This run uses the IHP SG13G2 PDK with a modified .lib file. The gates' delay, capacitance and power values were changed, so the results differ from those of the original IHP SG13G2. The other PDK files (.lef, .gds, wire RC) are unchanged.

<file path="src/rtl/id_ex_stage.sv">
// ID/EX pipeline register with load-use hazard detection and a saturating bubble counter.
// Latency: 1 cycle; i_enable=0 freezes all state, and o_stall asks the upstream stages to hold.
module id_ex_stage #(
    parameter int NB_ADDR = 5,
    parameter int NB_DATA = 32,
    parameter int NB_CTRL = 11,
    parameter int NB_CNT  = 16
) (
    input  logic               i_clock,
    input  logic               i_reset,
    input  logic               i_enable,
    input  logic               i_flush,
    input  logic               i_valid,
    input  logic [NB_CTRL-1:0] i_ctrl,
    input  logic [NB_ADDR-1:0] i_rs_addr,
    input  logic [NB_ADDR-1:0] i_rt_addr,
    input  logic [NB_ADDR-1:0] i_rd_addr,
    input  logic [NB_DATA-1:0] i_rs_data,
    input  logic [NB_DATA-1:0] i_rt_data,
    input  logic [NB_DATA-1:0] i_imm,
    input  logic [NB_DATA-1:0] i_pc,
    output logic [NB_CTRL-1:0] o_ctrl,
    output logic [NB_DATA-1:0] o_rs_data,
    output logic [NB_DATA-1:0] o_rt_data,
    output logic [NB_DATA-1:0] o_imm,
    output logic [NB_DATA-1:0] o_pc,
    output logic [NB_ADDR-1:0] o_rs_addr,
    output logic [NB_ADDR-1:0] o_rt_addr,
    output logic [NB_ADDR-1:0] o_wr_addr,
    output logic               o_valid,
    output logic               o_stall,
    output logic [NB_CNT-1:0]  o_bubble_count
);

    localparam int CTRL_WR_ADDR_SRC = 9;
    localparam int CTRL_RF_WR_ENB   = 8;
    localparam int CTRL_MEM_RD_ENB  = 6;

    logic [NB_ADDR-1:0] wr_addr_next;
    logic               ex_is_load;
    logic               addr_match;
    logic               bubble;

    assign wr_addr_next = i_ctrl[CTRL_WR_ADDR_SRC] ? i_rd_addr : i_rt_addr;

    // A load in EX whose destination feeds the decode-stage instruction needs one bubble.
    // r0 is hardwired to zero, so it never creates a dependency.
    assign ex_is_load = o_valid & o_ctrl[CTRL_MEM_RD_ENB] & o_ctrl[CTRL_RF_WR_ENB]
                      & (o_wr_addr != '0);
    assign addr_match = (o_wr_addr == i_rs_addr) | (o_wr_addr == i_rt_addr);
    assign o_stall    = ex_is_load & i_valid & addr_match;
    assign bubble     = i_flush | o_stall;

    always_ff @(posedge i_clock) begin
        if (i_reset) begin
            o_ctrl         <= '0;
            o_rs_data      <= '0;
            o_rt_data      <= '0;
            o_imm          <= '0;
            o_pc           <= '0;
            o_rs_addr      <= '0;
            o_rt_addr      <= '0;
            o_wr_addr      <= '0;
            o_valid        <= 1'b0;
            o_bubble_count <= '0;
        end else if (i_enable) begin
            if (bubble) begin
                // Data and address registers hold; only control and valid are killed.
                o_ctrl  <= '0;
                o_valid <= 1'b0;
                if (o_bubble_count != {NB_CNT{1'b1}})
                    o_bubble_count <= o_bubble_count + NB_CNT'(1);
            end else begin
                o_ctrl    <= i_valid ? i_ctrl : '0;
                o_rs_data <= i_rs_data;
                o_rt_data <= i_rt_data;
                o_imm     <= i_imm;
                o_pc      <= i_pc;
                o_rs_addr <= i_rs_addr;
                o_rt_addr <= i_rt_addr;
                o_wr_addr <= wr_addr_next;
                o_valid   <= i_valid;
            end
        end
    end

endmodule

</file>
<file path="config.mk">
export PLATFORM = ihp-sg13g2
export DESIGN_NAME = id_ex_stage
export DESIGN_NICKNAME = d
export VERILOG_FILES = /design/src/rtl/id_ex_stage.sv
export SDC_FILE = /design/constraint.sdc
export NUM_CORES = 1
export LEC_CHECK = 0
export ABC_AREA = 1
export BUFFER_PORTS_ARGS = -buffer_cell sg13g2_buf_2
export CORE_MARGIN = 24
export CORE_UTILIZATION = 54
export DETAILED_ROUTE_END_ITERATION = 10
export LIB_FILES = /design/modified/sg13g2_stdcell_typ_1p20V_25C.lib
export PLACE_DENSITY = 0.86
export RECOVER_POWER = 25
export SLEW_MARGIN = 15
export SYNTH_ARGS = -nofsm -noshare
export SYNTH_HDL_FRONTEND = slang
export SYNTH_SLANG_ARGS = --single-unit
</file>
<file path="constraint.sdc">
create_clock -name i_clock -period 1.32 [get_ports i_clock]
set_input_delay 0.066 -clock i_clock [delete_from_list [all_inputs] [get_ports i_clock]]
set_output_delay 0.066 -clock i_clock [all_outputs]
set_load 0.02 [all_outputs]
</file>
<file path="ihp-sg13g2_excerpts/config.mk">
# From ihp-sg13g2/config.mk (excerpt)
# The design's config.mk overrides what is set with ?=.
export DONT_USE_CELLS += \
sg13g2_lgcp_1 \
sg13g2_sighold \
sg13g2_slgcp_1 \
sg13g2_dfrbp_2
export CORE_MARGIN ?= 17.5
export PLACE_DENSITY ?= 0.65
export MIN_ROUTING_LAYER    ?= Metal2
export MAX_ROUTING_LAYER    ?= Metal5
</file>
<file path="ihp-sg13g2_excerpts/tech.lef">
# From ihp-sg13g2/lef/sg13g2_tech.lef (excerpt)
LAYER Metal1
  TYPE ROUTING ;
  DIRECTION HORIZONTAL ;
  PITCH 0.42 ;
  WIDTH 0.16 ;
END Metal1
LAYER Metal2
  TYPE ROUTING ;
  DIRECTION VERTICAL ;
  PITCH 0.48 ;
  WIDTH 0.20 ;
END Metal2
LAYER Metal3
  TYPE ROUTING ;
  DIRECTION HORIZONTAL ;
  PITCH 0.42 ;
  WIDTH 0.20 ;
END Metal3
LAYER Metal4
  TYPE ROUTING ;
  DIRECTION VERTICAL ;
  PITCH 0.48 ;
  WIDTH 0.20 ;
END Metal4
LAYER Metal5
  TYPE ROUTING ;
  DIRECTION HORIZONTAL ;
  PITCH 0.42 ;
  WIDTH 0.20 ;
END Metal5
# From ihp-sg13g2/lef/sg13g2_stdcell.lef (excerpt)
SITE CoreSite
  CLASS CORE ;
  SIZE 0.48 BY 3.78 ;
END CoreSite
</file>
<file path="ihp-sg13g2_excerpts/setRC.tcl">
# From ihp-sg13g2/setRC.tcl (excerpt)
# Resistance in kohm and capacitance in pF, per um of wire. Final timing uses extracted values instead.
set_layer_rc -layer Metal2 -resistance 2.53519E-03 -capacitance 1.69121E-04
set_layer_rc -layer Metal3 -resistance 1.54329E-03 -capacitance 1.82832E-04
set_layer_rc -layer Metal4 -resistance 6.31424E-04 -capacitance 1.66454E-04
set_layer_rc -layer Metal5 -resistance 6.84051E-04 -capacitance 8.57431E-05
set_wire_rc -signal -resistance 2.07259E-03 -capacitance 1.73072E-04
set_wire_rc -clock -resistance 2.48603E-03 -capacitance 1.44812E-04
</file>
<file path="ihp-sg13g2_excerpts/modified/cells.lib">
/* modified .lib: these are not the original PDK's values */
/* An excerpt, not the whole library; the values are the modified ones that the flow read. Cells:
   for some kinds of gate, the type with the most instances after synthesis (run 1). It also covers
   part of the worst setup path after synthesis (run 1). Some of that path's arcs have their delay
   table, with only the index points near the path's slews and loads. The other tables are samples,
   cut to their first index points. Other cells, attributes and tables are omitted. */
/* /design/modified/sg13g2_stdcell_typ_1p20V_25C.lib (modified) */
library (sg13g2_stdcell_typ_1p20V_25C) {
  delay_model : table_lookup;
  capacitive_load_unit (1,pf);
  leakage_power_unit : "1pW";
  time_unit : "1ns";
  voltage_unit : "1V";
  input_threshold_pct_fall : 50;
  input_threshold_pct_rise : 50;
  nom_voltage : 1.2;
  output_threshold_pct_fall : 50;
  output_threshold_pct_rise : 50;
  slew_lower_threshold_pct_fall : 20;
  slew_lower_threshold_pct_rise : 20;
  slew_upper_threshold_pct_fall : 80;
  slew_upper_threshold_pct_rise : 80;
  power_lut_template (POWER_7x7ds1) {
    variable_1 : input_transition_time;
    variable_2 : total_output_net_capacitance;
  }
  lu_table_template (TIMING_DELAY_7x7ds1) {
    variable_1 : input_net_transition;
    variable_2 : total_output_net_capacitance;
  }
  power_lut_template (passive_POWER_7x1ds1) {
    variable_1 : input_transition_time;
  }
  cell (sg13g2_a21oi_1) {
    area : 9.072;
    cell_leakage_power : 122.49;
    pin (Y) {
      direction : "output";
      function : "!((A1*A2)+B1)";
      timing () {
        related_pin : "A1";
        timing_sense : negative_unate;
        timing_type : combinational;
        cell_rise (TIMING_DELAY_7x7ds1) {
          index_1 ("0.0186, 0.0966, 0.174");
          index_2 ("0.001, 0.0234, 0.039");
          values ( \
            "0.0384664, 0.146536, 0.220364", \
            "0.0595712, 0.173153, 0.247328", \
            "0.071124, 0.195531, 0.270649" \
          );
        }
      }
      internal_power () {
        related_pin : "B1";
        rise_power (POWER_7x7ds1) {
          index_1 ("0.0186, 0.0966");
          index_2 ("0.001, 0.0234, 0.039");
          values ( \
            "0.00246935, 0.00296204, 0.00291659", \
            "0.0024039, 0.00268801, 0.0027409" \
          );
        }
      }
    }
    pin (A1) {
      direction : "input";
      capacitance : 0.00280295;
      rise_capacitance : 0.00277691;
      fall_capacitance : 0.00282899;
    }
    pin (A2) {
      direction : "input";
      capacitance : 0.00283603;
      rise_capacitance : 0.00287911;
      fall_capacitance : 0.00279294;
    }
    pin (B1) {
      direction : "input";
      capacitance : 0.00267681;
      rise_capacitance : 0.00274238;
      fall_capacitance : 0.00261124;
    }
  }
  cell (sg13g2_buf_1) {
    area : 7.2576;
    cell_leakage_power : 71.7061;
    pin (X) {
      direction : "output";
      function : "A";
    }
    pin (A) {
      direction : "input";
      capacitance : 0.00205968;
      rise_capacitance : 0.00208638;
      fall_capacitance : 0.00203299;
    }
  }
  cell (sg13g2_buf_8) {
    area : 23.5872;
    pin (X) {
      direction : "output";
      function : "A";
      timing () {
        related_pin : "A";
        timing_sense : positive_unate;
        timing_type : combinational;
        cell_fall (TIMING_DELAY_7x7ds1) {
          index_1 ("0.0186, 0.0966, 0.174");
          index_2 ("0.001, 0.1872, 0.312");
          values ( \
            "0.0327812, 0.0668637, 0.085437", \
            "0.052103, 0.0868145, 0.105419", \
            "0.0649672, 0.100804, 0.119416" \
          );
        }
      }
    }
    pin (A) {
      direction : "input";
      capacitance : 0.00779486;
      rise_capacitance : 0.00792505;
      fall_capacitance : 0.00766468;
    }
  }
  cell (sg13g2_dfrbpq_1) {
    area : 48.9888;
    cell_leakage_power : 285.889;
    pin (Q) {
      direction : "output";
      function : "IQ";
      timing () {
        related_pin : "CLK";
        timing_sense : non_unate;
        timing_type : rising_edge;
        cell_rise (TIMING_DELAY_7x7ds1) {
          index_1 ("0.0186, 0.0966, 0.174");
          index_2 ("0.0234, 0.039, 0.0648");
          values ( \
            "0.11964, 0.143031, 0.181841", \
            "0.140239, 0.163692, 0.202309", \
            "0.154035, 0.177482, 0.216093" \
          );
        }
      }
    }
    pin (CLK) {
      direction : "input";
      capacitance : 0.00232653;
      rise_capacitance : 0.00249425;
      fall_capacitance : 0.00213085;
      internal_power () {
        rise_power (passive_POWER_7x1ds1) {
          index_1 ("0.0186, 0.0966, 0.174");
          values ( \
            "0.020547, 0.0198285, 0.0198776" \
          );
        }
      }
    }
    pin (D) {
      direction : "input";
      capacitance : 0.00119248;
      rise_capacitance : 0.00118401;
      fall_capacitance : 0.00120096;
    }
    pin (RESET_B) {
      direction : "input";
      capacitance : 0.00427279;
      rise_capacitance : 0.00428114;
      fall_capacitance : 0.00426584;
    }
    ff (IQ,IQN) {
      clear : "RESET_B'";
      clocked_on : "CLK";
      next_state : "D";
    }
  }
  cell (sg13g2_inv_1) {
    area : 5.4432;
    cell_leakage_power : 43.4722;
    pin (Y) {
      direction : "output";
      function : "!(A)";
      timing () {
        related_pin : "A";
        timing_sense : negative_unate;
        timing_type : combinational;
        cell_rise (TIMING_DELAY_7x7ds1) {
          index_1 ("0.0186, 0.0966, 0.174");
          index_2 ("0.001, 0.0234, 0.039");
          values ( \
            "0.0135727, 0.056032, 0.0845704", \
            "0.02629, 0.0840701, 0.113746", \
            "0.0326431, 0.10628, 0.139416" \
          );
        }
      }
    }
    pin (A) {
      direction : "input";
      capacitance : 0.00298215;
      rise_capacitance : 0.00303597;
      fall_capacitance : 0.00292834;
    }
  }
  cell (sg13g2_nand2_1) {
    area : 7.2576;
    cell_leakage_power : 60.9342;
    pin (Y) {
      direction : "output";
      function : "!(A*B)";
    }
    pin (A) {
      direction : "input";
      capacitance : 0.00288593;
      rise_capacitance : 0.00292764;
      fall_capacitance : 0.00284422;
    }
    pin (B) {
      direction : "input";
      capacitance : 0.00297812;
      rise_capacitance : 0.00309603;
      fall_capacitance : 0.0028602;
    }
  }
  cell (sg13g2_nand2_2) {
    area : 10.8864;
    pin (Y) {
      direction : "output";
      function : "!(A*B)";
      timing () {
        related_pin : "A";
        timing_sense : negative_unate;
        timing_type : combinational;
        cell_fall (TIMING_DELAY_7x7ds1) {
          index_1 ("0.0186, 0.0966");
          index_2 ("0.001, 0.0468, 0.078");
          values ( \
            "0.0185985, 0.0860863, 0.13064", \
            "0.032605, 0.113823, 0.158918" \
          );
        }
      }
    }
    pin (A) {
      direction : "input";
      capacitance : 0.00559162;
      rise_capacitance : 0.00568422;
      fall_capacitance : 0.00549903;
    }
    pin (B) {
      direction : "input";
      capacitance : 0.00571313;
      rise_capacitance : 0.00595231;
      fall_capacitance : 0.00547395;
    }
  }
  cell (sg13g2_nor2_1) {
    area : 7.2576;
    cell_leakage_power : 82.0943;
    pin (Y) {
      direction : "output";
      function : "!(A+B)";
    }
    pin (A) {
      direction : "input";
      capacitance : 0.00282783;
      rise_capacitance : 0.00280133;
      fall_capacitance : 0.00285434;
    }
    pin (B) {
      direction : "input";
      capacitance : 0.00271473;
      rise_capacitance : 0.00278328;
      fall_capacitance : 0.00264617;
    }
  }
  cell (sg13g2_nor2_2) {
    area : 10.8864;
    pin (Y) {
      direction : "output";
      function : "!(A+B)";
      timing () {
        related_pin : "B";
        timing_sense : negative_unate;
        timing_type : combinational;
        cell_rise (TIMING_DELAY_7x7ds1) {
          index_1 ("0.0186, 0.0966");
          index_2 ("0.001, 0.0234");
          values ( \
            "0.0195684, 0.0625698", \
            "0.0324985, 0.0839425" \
          );
        }
        cell_fall (TIMING_DELAY_7x7ds1) {
          index_1 ("0.0186, 0.0966, 0.174");
          index_2 ("0.001, 0.0234");
          values ( \
            "0.012447, 0.0299946", \
            "0.024339, 0.0548414", \
            "0.0306065, 0.0711043" \
          );
        }
      }
    }
    pin (A) {
      direction : "input";
      capacitance : 0.00539709;
      rise_capacitance : 0.00535457;
      fall_capacitance : 0.00543961;
    }
    pin (B) {
      direction : "input";
      capacitance : 0.00521202;
      rise_capacitance : 0.00534854;
      fall_capacitance : 0.00507548;
    }
  }
  cell (sg13g2_o21ai_1) {
    area : 9.072;
    cell_leakage_power : 64.5864;
    pin (Y) {
      direction : "output";
      function : "!((A1+A2)*B1)";
      timing () {
        related_pin : "A1";
        timing_sense : negative_unate;
        timing_type : combinational;
        cell_rise (TIMING_DELAY_7x7ds1) {
          index_1 ("0.0186, 0.0966, 0.174");
          index_2 ("0.001, 0.0234, 0.039");
          values ( \
            "0.0487943, 0.163248, 0.241618", \
            "0.0696043, 0.186903, 0.265481", \
            "0.0831353, 0.207148, 0.286013" \
          );
        }
      }
      internal_power () {
        related_pin : "B1";
        rise_power (POWER_7x7ds1) {
          index_1 ("0.0186, 0.0966, 0.174");
          index_2 ("0.001, 0.0234");
          values ( \
            "0.00226124, 0.00294696", \
            "0.00205646, 0.00263182", \
            "0.00225444, 0.00243867" \
          );
        }
      }
    }
    pin (A1) {
      direction : "input";
      capacitance : 0.00266352;
      rise_capacitance : 0.0027367;
      fall_capacitance : 0.00259035;
    }
    pin (A2) {
      direction : "input";
      capacitance : 0.00263907;
      rise_capacitance : 0.00278676;
      fall_capacitance : 0.00249139;
    }
    pin (B1) {
      direction : "input";
      capacitance : 0.00253561;
      rise_capacitance : 0.0026067;
      fall_capacitance : 0.00246452;
    }
  }
  cell (sg13g2_tiehi) {
    area : 7.2576;
    cell_leakage_power : 30.1944;
    pin (L_HI) {
      direction : "output";
      function : "1";
    }
  }
  cell (sg13g2_xnor2_1) {
    area : 14.5152;
    cell_leakage_power : 183.081;
    pin (Y) {
      direction : "output";
      function : "!(A^B)";
      timing () {
        related_pin : "A";
        timing_sense : non_unate;
        timing_type : combinational;
        cell_rise (TIMING_DELAY_7x7ds1) {
          index_1 ("0.0186, 0.0966");
          index_2 ("0.001, 0.0234");
          values ( \
            "0.0402531, 0.137947", \
            "0.060634, 0.161751" \
          );
        }
      }
    }
    pin (A) {
      direction : "input";
      capacitance : 0.00416012;
      rise_capacitance : 0.00418469;
      fall_capacitance : 0.00413556;
    }
    pin (B) {
      direction : "input";
      capacitance : 0.00376535;
      rise_capacitance : 0.00378111;
      fall_capacitance : 0.00374959;
    }
  }
}
</file>
The following results are with the modified .lib, not the original.
### The excerpt's cells in the synthesized netlist (run 1)

Instances and area
* dfrbpq_1: number 171, area of all instances 8377.1 um2
* inv_1: number 155, area of all instances 843.7 um2
* a21oi_1: number 152, area of all instances 1378.9 um2
* o21ai_1: number 145, area of all instances 1315.4 um2
* buf_1: number 55, area of all instances 399.2 um2
* nor2_1: number 42, area of all instances 304.8 um2
* nand2_1: number 20, area of all instances 145.2 um2
* nor2_2: number 11, area of all instances 119.8 um2
* xnor2_1: number 10, area of all instances 145.2 um2
* buf_8: number 1, area of all instances 23.6 um2
* nand2_2: number 1, area of all instances 10.9 um2
* tiehi: number 1, area of all instances 7.3 um2
* types not in the excerpt (12): number 63, area of all instances 658.1 um2
* total: number 827, area of all instances 13729.1 um2

### Worst setup path after synthesis (run 1), arc by arc

Ideal clock, no wire load.

* kind: reg2reg
* launch clock arrival: 0.0000 ns

Arc by arc
* dfrbpq_1: arc CLK -> Q, edge in and out rise -> rise, input slew 0.0000 ns, fanout 5, output load 0.0383 pF, cell delay 0.1371 ns
* nand2_2: arc A -> Y, edge in and out rise -> fall, input slew 0.0880 ns, fanout 3, output load 0.0113 pF, cell delay 0.0489 ns
* nor3_2: arc C -> Y, edge in and out fall -> rise, input slew 0.0381 ns, fanout 5, output load 0.0146 pF, cell delay 0.0720 ns
* nand3_1: arc A -> Y, edge in and out rise -> fall, input slew 0.0810 ns, fanout 3, output load 0.0108 pF, cell delay 0.0856 ns
* nor3_2: arc C -> Y, edge in and out fall -> rise, input slew 0.0795 ns, fanout 2, output load 0.0067 pF, cell delay 0.0572 ns
* nand3_1: arc A -> Y, edge in and out rise -> fall, input slew 0.0548 ns, fanout 3, output load 0.0105 pF, cell delay 0.0776 ns
* nor3_2: arc C -> Y, edge in and out fall -> rise, input slew 0.0762 ns, fanout 2, output load 0.0060 pF, cell delay 0.0546 ns
* nand3_1: arc A -> Y, edge in and out rise -> fall, input slew 0.0520 ns, fanout 3, output load 0.0106 pF, cell delay 0.0772 ns
* nor3_2: arc C -> Y, edge in and out fall -> rise, input slew 0.0762 ns, fanout 5, output load 0.0164 pF, cell delay 0.0849 ns
* nor2_2: arc B -> Y, edge in and out rise -> fall, input slew 0.0904 ns, fanout 1, output load 0.0077 pF, cell delay 0.0322 ns
* buf_8: arc A -> X, edge in and out fall -> fall, input slew 0.0208 ns, fanout 10, output load 0.0508 pF, cell delay 0.0424 ns
* nor2_2: arc B -> Y, edge in and out fall -> rise, input slew 0.0179 ns, fanout 1, output load 0.0028 pF, cell delay 0.0229 ns
* nor2_1: arc A -> Y, edge in and out rise -> fall, input slew 0.0218 ns, fanout 1, output load 0.0012 pF, cell delay 0.0168 ns

* arrival: 0.8094 ns
* data required time: 1.2584 ns
* path slack: 0.4489 ns

The following results are with the modified .lib, not the original.
==> results of run 1 <==
area by class of cell:
| type | count | share of cell area, % |
|---|---|---|
| tie cells | 171 | 6.18 |
| clock buffers | 60 | 7.99 |
| flip-flops and latches | 171 | 41.7 |
| inverters | 156 | 4.24 |
| repair buffers | 445 | 19.7 |
| multi-input cells | 441 | 20.2 |
report_power, final:
part | internal, µW | switching, µW
clock network | 5060 | 1680
logic | 614 | 759
registers | 13800 | 130
critical path, stage by stage, from the launching register on:
cell and delay, ps:
dfrbpq_1 130, nand2_2 50, nor3_2 100, nand4_1 130, nor3_2 70, nand4_1 120, nor3_2 80, nand3_1 150
buf_1 100, nand3_1 30, nand2_1 30, nor2_1 40
cells in the mapped netlist:
library cell	count
nand2_1	20
inv_1	155
nand4_1	5
buf_8	1
o21ai_1	145
nand2b_1	2
buf_2	1
nor3_2	6
tiehi	1
a21oi_1	152
buf_1	55
nor2b_1	5
dfrbpq_1	171
nor2_1	42
nor2_2	11
nand2_2	1
nand3_1	18
buf_4	1
xnor2_1	10
a22oi_1	13
nor4_1	1
nor3_1	9
xor2_1	1
inv_2	1
path summary, 6_finish.rpt:
path	from	cells past startpoint	slack [ps]	endpoint
worst min register to register	o_rs_data[19]	2	160	o_rs_data[19]
worst max register to register	o_bubble_count[0]	11	210	o_bubble_count[4]
worst min-delay path	i_ctrl[7]	3	20	o_ctrl[7]
worst max-delay path	o_bubble_count[0]	11	210	o_bubble_count[4]
state kept, by name, summed over array words and instances (netlist names):
signal / count
o_pc: 32
o_valid: 1
o_rt_data: 32
o_rs_addr: 5
o_wr_addr: 5
o_ctrl: 11
o_rt_addr: 5
o_rs_data: 32
o_imm: 32
o_bubble_count: 16
logic make-up (layout without fill, tap and decap cells):
family | count (synthesis) | in the layout
AOI/OAI and AO/OA | 310 | 310
buffers and inverters | 214 | 661
DFF | 171 | 171
and+or+nand+nor | 120 | 120
xor gates and xnor gates | 11 | 11
other | 1 | 171
cell usage in the layout, fill, tap and decap left out, drive strengths merged:
master	synthesis	routed
nor2	53	53
xor2	1	1
dfrbpq	171	171
a22oi	13	13
nand2b	2	2
nor2b	5	5
nor3	15	15
nand3	18	18
tiehi	1	171
nand4	5	5
dlygate4sd3	0	30
buf	58	475
a21oi	152	152
nand2	21	21
xnor2	10	10
nor4	1	1
o21ai	145	145
inv	156	156
per-layer routing:
| layer | vias up | global-route usage (%) | share of wire [%] |
|---|---|---|---|
| Metal1 | 3883 | - | - |
| Metal3 | 463 | 19.1 | 43 |
| Metal4 | 32 | 0.548 | 8.4 |
| Metal2 | 3835 | 31.2 | 48 |
| Metal5 | - | 0 | 0.48 |
stage by stage:
stage / util, % / cell area [µm²] / setup WS (ps) / power (µW) / hold slack [ps]
floorplan: - / 15000 / 449 / 14500 / 136
global placement: 73.4 / 18100 / 333 / 15100 / 151
detailed placement: 73.4 / 18100 / 254 / 15200 / 153
CTS: 80.2 / 19800 / 236 / 21800 / 0.383
global route: 81.3 / 20100 / 65.8 / 22300 / -9.95
finish: 81.3 / 20100 / 210 / 22000 / 18.9
==> results.py, run 1 <==
metrics = {
    "status": {
        "status": "complete, but fails checks",
        "violations": "fanout limit",
    },
    "global_routing": {
        "grt_start_max_net_pins": 17,
        "track_usage_pct": 12.4,
        "grt_pass1_vias": 7523,
        "grt_first_pass_wirelength_um": 58900,
        "antenna_found_initial": 0,
        "grt_overflow": 0,
    },
    "logic_synthesis": {
        "yosys.area_share.simple_pct": 7.67,
        "muxShareOfSynthArea_pct": 0,
        "ys_seq_area_share_pct": 61.0,
        "synth_compound_area_share_pct": 20.7,
        "yosysTopAreaCell": "dfrbpq_1",
        "synth_area_um2": 13700,
        "synth.distinct_cells": 24,
        "ys_ff_latch": 171,
        "synth_xor_area_share_pct": 1.16,
        "synth_cells": 827,
        "synth_comb_area_leader": "compound AO/OA/AOI/OAI gates",
        "syn_area_per_cell_um2": 16.6,
        "synth.area.top_cells": "dfrbpq_1 61%, a21oi_1 10%, o21ai_1 9.6%",
        "synth_top_area_share_pct": 61.0,
        "ys_warn_count": 1,
    },
    "finish": {
        "areaGrowthSynthToFinish_pct": 46.2,
        "regArea_um2": 8380,
        "final_nets": 1594,
        "n_antenna_cell": 0,
        "multi_input_area_um2": 4050,
        "final_cells": 1444,
        "fillCellCount": 919,
        "layout-drive-gt1-share_pct": 22.6,
    },
    "sta": {
        "finalCritPeriodShare_pct": 84.1,
        "setup_viol": 0,
        "final-max-slew-violation-count": 0,
        "fin_setup_tns_ps": 0,
        "fmax_ghz": 0.901,
        "relSlewSlack_pct": 93.3,
        "rsz0062_at_grt": "false",
        "skew_ps": 18.1,
        "hold_violations": 0,
        "drv_fanout": 1,
        "finalCriticalPeriod_ps": 1110,
        "tightest_slew_ps": 169,
    },
    "cts": {
        "cts_tree": "done",
        "cts_root_buffer": "buf_8",
        "cts_resized": 0,
        "cts_hold_buf": 4,
        "cts_buffer_depth": 3,
        "cts.clk_slew.worst_paths_ps": 20,
        "numCtsBuffers": 49,
        "htree_levels": 5,
        "post-cts-setup-buffers": 0,
        "cts.sinks": 171,
        "clk_latency_ps": 180,
    },
    "place": {
        "dp_cells": 1354,
        "routabilityCongestion": 0.619,
        "port_buffers": 330,
        "dp_hpwl_um": 30700,
    },
    "floorplanning": {
        "coreArea_um2": 24700,
        "tapCellCount": 0,
        "dieArea_um2": 43000,
        "pin_count": 331,
        "die_x_um": 207,
        "placementRows": 41,
        "start_util_pct": 55.6,
        "die_y_um": 207,
    },
    "setup_path": {
        "cp-start-kind": "register",
        "path_max_fanout": 8,
        "setup.worst_path.class": "register to register",
        "crit_required_ps": 1420,
        "worstPathArrival_ps": 1210,
        "cp-end-kind": "register",
    },
    "routing": {
        "routed_via_density": 5.69,
        "metal3_length_um": 19500,
        "ant_nets": 0,
        "routedWlPerCell_um": 31.4,
        "drtIter0Drc": 754,
        "drcViolationCount": 0,
        "wl_metal2_um": 21800,
        "metal4_length_um": 3830,
        "vias": 8213,
        "drt_wl_total_um": 45300,
        "firstDrtPassIters": 5,
    },
    "pwr": {
        "p_leak_uw": 0.275,
        "power_density_nw_per_um2": 1100,
        "vdd_drop_max_v": 0.0102,
    },
    "flow_run": {
        "maxCapViolCount": 0,
    },
    "min_path": {
        "min_path_type": "input pin to register",
    },
}
(Power assumes the default switching activity.)
==> run 2: changes to the inputs <==
--- a/config.mk
+++ b/config.mk
@@ -8,10 +8,10 @@
 export ABC_AREA = 1
 export BUFFER_PORTS_ARGS = -buffer_cell sg13g2_buf_2
 export CORE_MARGIN = 24
-export CORE_UTILIZATION = 54
+export CORE_UTILIZATION = 45
 export DETAILED_ROUTE_END_ITERATION = 10
 export LIB_FILES = /design/modified/sg13g2_stdcell_typ_1p20V_25C.lib
-export PLACE_DENSITY = 0.86
+export PLACE_DENSITY = 0.76
 export RECOVER_POWER = 25
 export SLEW_MARGIN = 15
 export SYNTH_ARGS = -nofsm -noshare
==> constraint.sdc (replaced) <==
create_clock -name i_clock -period 0.9 [get_ports i_clock]
set_input_delay 0.045 -clock i_clock [delete_from_list [all_inputs] [get_ports i_clock]]
set_output_delay 0.045 -clock i_clock [all_outputs]
set_load 0.02 [all_outputs]
The following results are with the modified .lib, not the original.
==> results.py, run 2 (synthesis gave the netlist of run 1 again) <==
metrics = {
    "status": {
        "status": "complete, but fails checks",
        "violations": "fanout limit, setup timing",
    },
    "setup_path": {
        "rr_endpoint": "o_bubble_count[1]",
        "r2r_setup_slack_ps": -20,
        "rr_startpoint": "o_bubble_count[0]",
        "reg2reg_depth": 13,
        "setup.worst_path.class": "register to register",
        "cp-end-kind": "register",
        "cp-start-kind": "register",
        "path_max_fanout": 7,
        "crit_required_ps": 1000,
        "worstPathArrival_ps": 1030,
    },
    "cts": {
        "cts_buffer_depth": 3,
        "cts_root_buffer": "buf_8",
        "clk_latency_ps": 170,
        "htree_levels": 5,
        "numCtsBuffers": 49,
        "cts.clk_slew.worst_paths_ps": 10,
        "cts.sinks": 171,
        "cts_tree": "done",
    },
    "global_routing": {
        "track_usage_pct": 11.4,
        "antenna_found_initial": 0,
        "grt_overflow": 0,
        "metal2_usage_pct": 28.4,
        "metal3_usage_pct": 17.3,
        "metal4_usage_pct": 1.30,
        "grt.busiest_layer": "Metal2",
        "grt_first_pass_wirelength_um": 62900,
        "grt_start_max_net_pins": 17,
        "grt_pass1_vias": 8190,
    },
    "floorplanning": {
        "dieArea_um2": 49600,
        "start_util_pct": 46.3,
        "die_x_um": 223,
        "coreArea_um2": 29600,
        "die_y_um": 223,
        "tapCellCount": 0,
        "placementRows": 45,
        "pin_count": 331,
    },
    "min_path": {
        "holdCritStartpoint": "i_pc[2]",
        "hold_path_depth": 3,
        "holdPathEnd": "o_pc[2]",
        "min_path_type": "input pin to register",
    },
    "pwr": {
        "vdd_drop_max_v": 0.0249,
        "power_density_nw_per_um2": 1500,
        "p_leak_uw": 0.396,
        "power_uw": 32500,
    },
    "routing": {
        "vias": 8503,
        "routedWlPerCell_um": 30.1,
        "drtIter0Drc": 557,
        "firstDrtPassIters": 5,
        "routed_via_density": 5.50,
        "drcViolationCount": 0,
        "drt_wl_total_um": 46500,
        "ant_nets": 0,
    },
    "finish": {
        "areaGrowthSynthToFinish_pct": 57.7,
        "layout-drive-gt1-share_pct": 23.9,
        "final_nets": 1697,
        "final_common_cell": "buf_2",
        "final_cell_mix": "279 x buf_2, 174 x buf_1, 171 x tiehi, 166 x dfrbpq_1, 155 x inv_1",
        "n_antenna_cell": 0,
    },
    "sta": {
        "rsz0062_at_grt": "true",
        "finalCritPeriodShare_pct": 103,
        "fmax_ghz": 1.08,
        "hold_violations": 0,
        "setup_viol": 10,
        "relSlewSlack_pct": 94.3,
        "tightest_slew_ps": 143,
        "finalCriticalPeriod_ps": 924,
        "final-max-slew-violation-count": 0,
        "fin_setup_tns_ps": -149,
        "skew_ps": 7.76,
        "setup_ws_ps": -24.1,
        "drv_fanout": 1,
    },
    "flow_run": {
        "maxCapViolCount": 0,
    },
    "place": {
        "port_buffers": 330,
        "place_ws_ps": 10.6,
        "dp_hpwl_um": 30400,
        "routabilityCongestion": 0.606,
    },
}
run 2: worst max-delay path by stage:
stage | from | to | slack (ps)
after floorplan | o_bubble_count[0] | o_bubble_count[4] | 30
after global placement | o_bubble_count[2] | o_bubble_count[0] | 70
after detailed placement | o_bubble_count[1] | o_bubble_count[2] | 10
after CTS | o_bubble_count[1] | o_bubble_count[2] | 0.5
after global routing | o_bubble_count[0] | o_bubble_count[2] | -100
final | o_bubble_count[0] | o_bubble_count[1] | -20
run 2: area by class of cell:
class	count	area [µm²]
sequential	171	8390
inverter	156	851
fill	1296	7990
multi-input combinational	441	4100
tie	171	1240
clock buffer	60	1600
timing repair buffer	548	5460
run 2: per-layer routing:
metal   share of wire, %  wire length [µm]
Metal5              0.35               165
Metal4               8.1              3770
Metal3                42             19500
Metal2                50             23000
run 2: timing repair:
action                                  CTS  global route
setup buffers                             0            11
endpoints found under the setup margin    0            65
hold endpoints to repair                 92             6
hold buffers                             92             6
gates resized for setup                   0            32
run 2: critical path, cell delays in order, from the launching register on:
cell and delay (ps):
dfrbpq_2 100, nand2_2 50, nor3_2 100, nand4_1 80, buf_2 50, nor3_2 60, nand4_1 100, nor3_2 80
nand3_1 70, buf_2 50, buf_8 40, nand3_1 20, nand2_1 30, nor2_1 40
run 2: stage by stage:
step | hold WS, ps | utilization [%] | cell area, µm² | instances
finish | 11.2 | 73.1 | 21700 | 1547
global route | -10.5 | 73.1 | 21700 | 1547
CTS | 0.0568 | 72.6 | 21500 | 1530
detailed placement | 159 | 62.1 | 18400 | 1378
global placement | 156 | 62.1 | 18400 | 1378
floorplan | 115 | - | 15000 | 997
run 2: power breakdown:
part / total (µW) / switching, µW / internal (µW)
sequential: 20400 / 174 / 20200
clock: 9820 / 2400 / 7420
combinational: 2320 / 1150 / 1170
==> run 3: changes to the inputs <==
--- a/config.mk
+++ b/config.mk
@@ -7,7 +7,7 @@
 export LEC_CHECK = 0
 export ABC_AREA = 1
 export BUFFER_PORTS_ARGS = -buffer_cell sg13g2_buf_2
-export CORE_MARGIN = 24
+export CORE_MARGIN = 20
 export CORE_UTILIZATION = 45
 export DETAILED_ROUTE_END_ITERATION = 10
 export LIB_FILES = /design/modified/sg13g2_stdcell_typ_1p20V_25C.lib
The following results are with the modified .lib, not the original.
==> results.py, run 3 (synthesis gave the netlist of run 1 again) <==
metrics = {
    "status": {
        "status": "complete, but fails checks",
        "violations": "fanout limit",
    },
    "sta": {
        "finalCritPeriodShare_pct": 95.6,
        "drv_fanout": 1,
        "hold_violations": 0,
        "final-max-slew-violation-count": 0,
        "relSlewSlack_pct": 94.8,
        "setup_viol": 0,
        "skew_ps": 7.62,
        "rsz0062_at_grt": "true",
        "finalCriticalPeriod_ps": 860,
        "tightest_slew_ps": 131,
        "fin_setup_tns_ps": 0,
        "fmax_ghz": 1.16,
    },
    "setup_path": {
        "crit_family": "buffers and inverters",
        "cp_common_cell": "buf_1",
        "slowest_delay_ps": 100,
        "cp-start-kind": "register",
        "critical-path-slowest-cell": "dfrbpq_2",
        "path_max_fanout": 3,
        "crit_required_ps": 1010,
        "worstPathArrival_ps": 970,
        "cp_num_buf_inv": 21,
        "cp-end-kind": "register",
        "crit_chain": "buf_2 -> buf_1 -> buf_1 -> buf_1 -> buf_1 -> buf_1 -> buf_1 -> buf_1 -> buf_1 -> buf_1 -> buf_1 -> buf_1 -> buf_1 -> buf_1 -> buf_1 -> buf_1 -> buf_1 -> buf_1 -> buf_1 -> buf_1 -> buf_1 -> nor2_2 -> nor2_2",
        "setup.worst_path.class": "register to register",
    },
    "cts": {
        "numCtsBuffers": 49,
        "cts.sinks": 171,
        "cts_root_buffer": "buf_8",
        "cts_buffer_depth": 3,
        "cts.clk_slew.worst_paths_ps": 10,
        "htree_levels": 5,
        "clk_latency_ps": 170,
        "cts_tree": "done",
    },
    "routing": {
        "drcViolationCount": 0,
        "firstDrtPassIters": 5,
        "drt_wl_total_um": 44100,
        "ant_nets": 0,
        "vias": 8504,
        "routedWlPerCell_um": 27.8,
        "metal4_length_um": 2630,
        "wl_metal2_um": 22500,
        "routed_via_density": 5.36,
        "drtIter0Drc": 517,
        "metal3_length_um": 18800,
    },
    "place": {
        "dpl_cell_area_um2": 18400,
        "routabilityCongestion": 0.609,
        "port_buffers": 330,
        "dp_hpwl_um": 29000,
    },
    "global_routing": {
        "antenna_found_initial": 0,
        "grt_overflow": 0,
        "grt_start_max_net_pins": 17,
        "grt_first_pass_wirelength_um": 62700,
        "grt_pass1_vias": 8232,
        "track_usage_pct": 12.2,
    },
    "min_path": {
        "min_path_type": "input pin to register",
    },
    "flow_run": {
        "maxCapViolCount": 0,
    },
    "floorplanning": {
        "coreArea_um2": 29600,
        "start_util_pct": 46.3,
        "placementRows": 45,
        "pin_count": 331,
        "dieArea_um2": 46100,
        "die_x_um": 215,
        "die_y_um": 215,
        "tapCellCount": 0,
    },
    "finish": {
        "final_cell_mix": "292 x buf_2, 187 x buf_1, 171 x tiehi, 164 x dfrbpq_1, 153 x inv_1",
        "fin_area_um2": 22100,
        "areaGrowthSynthToFinish_pct": 61.1,
        "final_common_cell": "buf_2",
        "n_antenna_cell": 0,
        "final_nets": 1738,
        "fillCellCount": 1228,
        "layout-drive-gt1-share_pct": 24.8,
    },
    "pwr": {
        "power_uw": 32600,
        "vdd_drop_max_v": 0.0141,
        "p_leak_uw": 0.391,
        "power_density_nw_per_um2": 1470,
    },
}
run 3: changes by cell type in the layout (fill, tap and decap cells not counted), sizes merged:
cell	before	now
dlygate4sd3	98	109
buf	510	540
run 3: final timing paths:
check,start,end,slack [ps],depth (start not counted)
worst max register to register,o_bubble_count[2],o_bubble_count[2],40,23
worst min register to register,o_rs_data[7],o_rs_data[7],160,2
worst max-delay path,o_bubble_count[2],o_bubble_count[2],40,23
worst min-delay path,i_pc[1],o_pc[1],8,3
run 3: final cells by class:
type                    instances  area (µm²)  area share, %
repair buffers                589        5910           26.7
flip-flops and latches        171        8390           37.9
tie cells                     171        1240           5.61
inverters                     156         858           3.88
multi-input cells             441        4120           18.6
clock buffers                  60        1600           7.25
run 3: what timing repair did:
action | CTS | global route
hold endpoints to repair | 107 | 2
gates resized for setup | 4 | 51
hold buffers | 107 | 2
endpoints found under the setup margin | 6 | 123
pin swaps | 0 | 8
setup buffers | 0 | 36
run 3: report_power, final:
| part | switching (µW) | total (µW) | internal [µW] |
|---|---|---|---|
| registers | 173 | 20400 | 20200 |
| logic | 1150 | 2400 | 1260 |
| clock network | 2390 | 9800 | 7410 |
| total | 3710 | 32600 | 28900 |
run 3: routing by layer:
| layer | part of all wire, % | track usage (%) |
|---|---|---|
| Metal2 | 51 | 30.9 |
| Metal3 | 43 | 18.1 |
| Metal4 | 6.0 | 1.11 |
| Metal5 | 0.42 | 0.0995 |
run 3: tightest hold or removal path, cell delays in order:
cell and delay (ps):
buf_2 30, o21ai_1 60, a21oi_1 20
run 3: metrics by stage:
step / setup slack, ps / hold WS [ps] / utilization (%) / std cells
6_report: 40.0 / 8.46 / 74.6 / 1588
5_1_grt: -48.4 / 3.58 / 74.6 / 1588
4_1_cts: 1.57 / 0.189 / 73.6 / 1551
3_5_place_dp: -26.3 / 158 / 62.2 / 1384
3_3_place_gp: 76.5 / 155 / 62.2 / 1383
2_1_floorplan: 28.9 / 115 / - / 997
